$ cat src/rtl/tsm_addr_match.sv
// Compares one address against a packed list of N addresses.
//   list  : N x XLEN packed list. Entry i is list[i*XLEN +: XLEN].
//   addr  : address under test.
//   hit   : at least one entry equals addr.
//   index : lowest matching entry. It is 0 when nothing matches.
module tsm_addr_match #(
  parameter int unsigned N    = 2,
  parameter int unsigned XLEN = 32
) (
  input  logic [N*XLEN-1:0]                 list,
  input  logic [XLEN-1:0]                   addr,
  output logic                              hit,
  output logic [$clog2((N > 1) ? N : 2)-1:0] index
);

  localparam int IW = $clog2((N > 1) ? N : 2);

  // The loop scans from the top entry down, so the last write wins.
  // That makes the lowest matching entry the one reported.
  always_comb begin
    hit   = 1'b0;
    index = '0;
    for (int i = int'(N) - 1; i >= 0; i--) begin
      if (list[i*XLEN +: XLEN] == addr) begin
        hit   = 1'b1;
        index = IW'(i);
      end
    end
  end

endmodule

$ cat config.mk
export PLATFORM = asap7
export DESIGN_NAME = tsm_addr_match
export DESIGN_NICKNAME = d
export VERILOG_FILES = /design/src/rtl/tsm_addr_match.sv
export SDC_FILE = /design/constraint.sdc
export NUM_CORES = 1
export LEC_CHECK = 0
export BUFFER_PORTS_ARGS = -buffer_cell BUFx2_ASAP7_75t_R
export CAP_MARGIN = 20
export CORE_MARGIN = 2
export CORE_UTILIZATION = 36
export CORNER = BC
export DETAILED_ROUTE_END_ITERATION = 8
export PLACE_DENSITY = 0.81
export RECOVER_POWER = 50
export SLEW_MARGIN = 30
export SYNTH_ARGS = -nofsm -noshare
export SYNTH_HDL_FRONTEND = slang
export SYNTH_SLANG_ARGS = --single-unit
$ cat constraint.sdc
# times in ps, capacitances in fF
create_clock -name vclk -period 140
set_clock_uncertainty 5 [all_clocks]
set_input_delay 7 -clock vclk [all_inputs]
set_output_delay 7 -clock vclk [all_outputs]
set_load 5 [all_outputs]
==> results.md, run 1 <==
* Final-report hold violation count at 0
* Hold Buf Count CTS at 0
* Avg WL per Cell at 2.09 µm
* Starting Density at a little under two fifths
* Core footprint at between 30 and 40 µm²
* Clock buffers at 0
* Hold Slack at between 80 and 90 ps
* Dpl ws at -32.3 ps
* Most frequent cells in the layout: 70 x BUFx2, 32 x XNOR2x2, 32 x BUFx3
* Syn nets at between 150 and 200
* Die height at between 9 and 10 µm
* Crit path capture type: output port
* Ports at ~100
* Share of cells above drive strength 1 at about nine tenths
* Router iterations before antenna repair at 2
* Register area share after synthesis at 0%
* Vias in the first global route at ~1500
* P_leak at 18.6 nW
* Storage cell area at 0 µm²
* Rows at 21
* All-Layer GR Usage at 6.08%
* Overflow after GRT at 0
* Worst slew pin tran at between 20 and 25 ps
* Startpoint Class: input port
* Largest net degree at the start of global routing at 3
* CP max-delay cell: AND4x2
* # fillers at 168
* Iter 0 DRT Violations at 8
* Gp weighted congestion at between 0.5 and 0.6
* Crit-path max FO at 2
* Crit path largest cell delay at between 20 and 30 ps
* Synthesized cell area at about 13 µm²
* Status: finished with violations
* Total power at approximately 0.23 mW
* First-pass GRT wire length at between 700 and 800 µm
* Port bufs at 98
* Final setup margin at -18.0 ps
* GR Util M3 at 11.8%
* Sequential cell count at 0
* Tcrit/Tclk final at 113%
* Fmax achieved at between 6 and 7 GHz
* Max-slew violations at 0
* Total number of vias at about 1300
* Syn Area/Cell at between 0.1 and 0.15 µm²
* WS Path Type: input port to output port
* Die width at just under 10 µm
* HP Start: list[26]
* Worst Hold Class: input port to output port
* Grt M2 use at under 10%
* CP Launch Point: addr[7]
* Fin nets at roughly 300
* Most Crowded Layer GR: M3
* Failing checks: negative setup slack
* Crit path max-delay family: simple AND/OR/NAND/NOR gates
* Max-Slew Margin vs Limit at between 90% and 100%
* Residual DRC at 0
* M4 usage at approximately 4%
* HPWL Detailed at just under 500 µm
* Antenna-violating nets left at 0
* Commonest non-fill, non-tap cell in the layout: BUFx2
* N_diodes at 0
* Power Density at approximately 9600 nW/µm²
* WP data required at 128 ps
* # setup viols final at 2
* CP bufs+invs at 3
* Unrepaired setup endpoints after global routing: true
* Cells after Synth at 86
* Peak supply drop at slightly below 5 mV
* Final Instance Count excl. Fillers at roughly 250
* WP data arrival at 146 ps
* Synthesis-to-layout area growth at 91.3%
* Unique masters post-synth at 10
* Detailed Route WL at 513 µm
* Die Area at roughly 100 µm²
* Via density per instance at 5.33
* Maxcap violations at 0
* Crit path time final at 158 ps
* CP Cell Sequence: BUFx3 > BUFx3 > XNOR2x2 > AND4x1 > AND4x1 > AND4x2 > BUFx6f
* YS warnings at 1
* Placed cells at between 200 and 250
## synth_stat cells
cell     count  area [µm²]
XNOR2x2     32        5.13
AND4x2       1       0.117
AND5x1       2       0.233
OR5x1        1       0.117
NAND3x1      1       0.160
NAND2x1      1      0.0875
XOR2x1       3       0.525
XOR2x2      29        4.65
OR4x1        9       0.919
AND4x1       7       0.714
## metrics by stage
step | setup TNS [ps] | instance area, µm² | util, %
finish | -32.5 | 24.2 | 73.2
detailed placement | -59.5 | 22.8 | 68.9
CTS | -34.5 | 24.0 | 72.6
floorplan | 0 | 12.7 | -
global placement | -56.8 | 22.8 | 68.9
global route | -40.9 | 24.2 | 73.2
## final timing paths
path	to	cells past startpoint	slack [ps]
setup / recovery	index	7	-18
hold / removal	hit	6	81
## per-layer routing
layer / wire [µm] / vias to the layer above
M6: 0 / 0
M4: 71 / 58
M2: 150 / 605
M7: 0 / -
M1: - / 533
M3: 214 / 110
M5: 77 / 4
## what timing repair did
| action | CTS | global route |
|---|---|---|
| pin swaps | 27 | 3 |
| setup buffers | 0 | 0 |
| gates resized for setup | 47 | 8 |
| endpoints found under the setup margin | 2 | 2 |
## worst min-delay path, cell delays in order
cell     delay (ps)
BUFx2            11
XOR2x2           16
OR4x1            10
OR4x1            13
NAND2x1           6
BUFx3            16
## report_power, final
part | switching, mW | internal [mW]
Combinational | 0.0596 | 0.172
Sequential | 0 | 0
Clock | 0 | 0
## kinds of logic after synthesis
family | count (synthesis) | share of synthesized area, %
AND/OR/NAND/NOR | 22 | 18.5
XOR/XNOR | 64 | 81.5
## area by class of cell
class	count	area (µm²)	area share [%]
timing repair buffer	118	10.1	41.9
tap	42	1.22	5.06
multi-input combinational	86	12.8	53.0
Power figures use the tool's default switching activity.
==> inputs of run 2 (changes only) <==
--- a/config.mk
+++ b/config.mk
@@ -11,7 +11,7 @@
 export CORE_UTILIZATION = 36
 export CORNER = BC
 export DETAILED_ROUTE_END_ITERATION = 8
-export PLACE_DENSITY = 0.81
+export PLACE_DENSITY = 0.78
 export RECOVER_POWER = 50
 export SLEW_MARGIN = 30
 export SYNTH_ARGS = -nofsm -noshare
==> run 2 against run 1 <==
The flow still finishes with violations (negative setup slack). Core utilization is 1.1 points lower. Via count rose by 4.7%. Power fell by 1.6%. Setup slack lost 1.8 ps. Hold slack gained 0.22 ps. Fmax shrank 1.2%. Routed wire length shrank 3.1%. Critical path type unchanged. First-iteration DRC count is 100% lower.
==> results.md, run 2 (synthesis results as in run 1) <==
* Final Instance Count excl. Fillers at about 250
* Postcts setup bufs at 0
* Crit path capture type: output port
* Die Area at 98.6 µm²
* Router iterations before antenna repair at 1
* CP most frequent cell: OR4x1
* Iter 0 DRT Violations at 0
* Most frequent cells in the layout: 71 x BUFx2, 34 x BUFx3, 32 x XNOR2x2
* Crit path max-delay family: simple AND/OR/NAND/NOR gates
* CP max-delay cell: OR4x1
* WP data arrival at about 150 ps
* Cell count along the critical path at 7
* Die height at just under 10 µm
* Wire length on M4 at around 60 µm
* N_diodes at 0
* # setup viols final at 2
* Hold Path Stages at 5
* Commonest non-fill, non-tap cell in the layout: BUFx2
* Finished Cell Area at roughly 24 µm²
* Failing checks: negative setup slack
* Final setup margin at -19.9 ps
* Clock buffers at 0
* Avg WL per Cell at between 2 and 2.5 µm
* Unrepaired setup endpoints after global routing: true
* Area after DPL at between 20 and 25 µm²
* Max-Slew Margin vs Limit at between 90 and 100%
* # fillers at roughly 190
* Fin nets at roughly 300
* Power Density at 9580 nW/µm²
* Crit-path max FO at 2
* Core footprint at ~33 µm²
* CP Cell Sequence: BUFx3 > XOR2x2 > OR4x1 > OR4x1 > OR4x1 > AND4x2 > BUFx6f
* Worst Hold Class: input port to output port
* P_leak at about 18 nW
* All-Layer GR Usage at under 10%
* Peak supply drop at 4.96 mV
* Dpl ws at -32.7 ps
* Residual DRC at 0
* Crit path time final at 160 ps
* Antenna-violating nets left at 0
* Status: finished with violations
* CP bufs+invs at 2
* Storage cell area at 0 µm²
* Overflow after GRT at 0
* First-pass GRT wire length at ~750 µm
* Worst slew pin tran at 24.0 ps
* Port bufs at 98
* Startpoint Class: input port
* Largest net degree at the start of global routing at 3
* Total power at around 0.23 mW
* Synthesis-to-layout area growth at 88.4%
* Fmax achieved at around 6.3 GHz
* Maxcap violations at 0
* Starting Density at between 30% and 40%
* Via density per instance at between 5 and 6
* Share of cells above drive strength 1 at approximately 89%
* Total number of vias at ~1400
* Die width at ~9.9 µm
* Rows at 21
* HPWL Detailed at between 400 and 500 µm
* Final-report hold violation count at 0
* Wire length on M2 at 157 µm
* Sequential cell count at 0
* Ports at 98
* Tcrit/Tclk final at 114%
* Vias in the first global route at ~1500
* WS Path Type: input port to output port
* Placed cells at 246
* Hold Slack at about 81 ps
* WP data required at around 130 ps
* Max-slew violations at 0
* Crit path largest cell delay at 29 ps
* Wire length on M3 at 201 µm
* Detailed Route WL at between 400 and 500 µm
* Gp weighted congestion at around 0.52
-- run 2: what timing repair did --
action	4_1_cts	5_1_grt
pin swaps	22	11
gates resized for setup	32	13
hold buffers	0	0
hold endpoints to repair	0	0
endpoints found under the setup margin	2	2
-- run 2: through the flow --
stage          utilization (%)  TNS (ps)
6_report                  72.1     -39.0
5_1_grt                   72.1     -43.7
4_1_cts                   71.3     -37.1
3_5_place_dp              68.9     -59.8
3_3_place_gp              68.9     -56.6
2_1_floorplan                -         0
-- run 2: final cells by class --
cell class | instances | area (µm²) | share of cell area, %
well taps | 42 | 1.22 | 5.14
repair buffers | 118 | 9.78 | 41.0
multi-input cells | 86 | 12.8 | 53.8
-- run 2: routing by layer --
layer / global-route usage (%) / part of all wire (%) / vias up
M1: - / - / 534
M2: 9.96 / 32 / 671
M3: 11.1 / 40 / 110
M4: 3.16 / 12 / 57
M5: 4.79 / 16 / 0
M6: 0 / 0 / 0
M7: 0 / 0 / -
-- run 2: worst paths after layout --
check	startpoint	to	slack (ps)
worst max-delay path	list[0]	index	-20
worst min-delay path	list[47]	index	81
-- run 2: report_power, final --
group | total, mW | leakage [nW] | switching (mW) | internal (mW)
combinational | 0.228 | 18.1 | 0.0599 | 0.168
clock | 0 | 0 | 0 | 0
sequential | 0 | 0 | 0 | 0
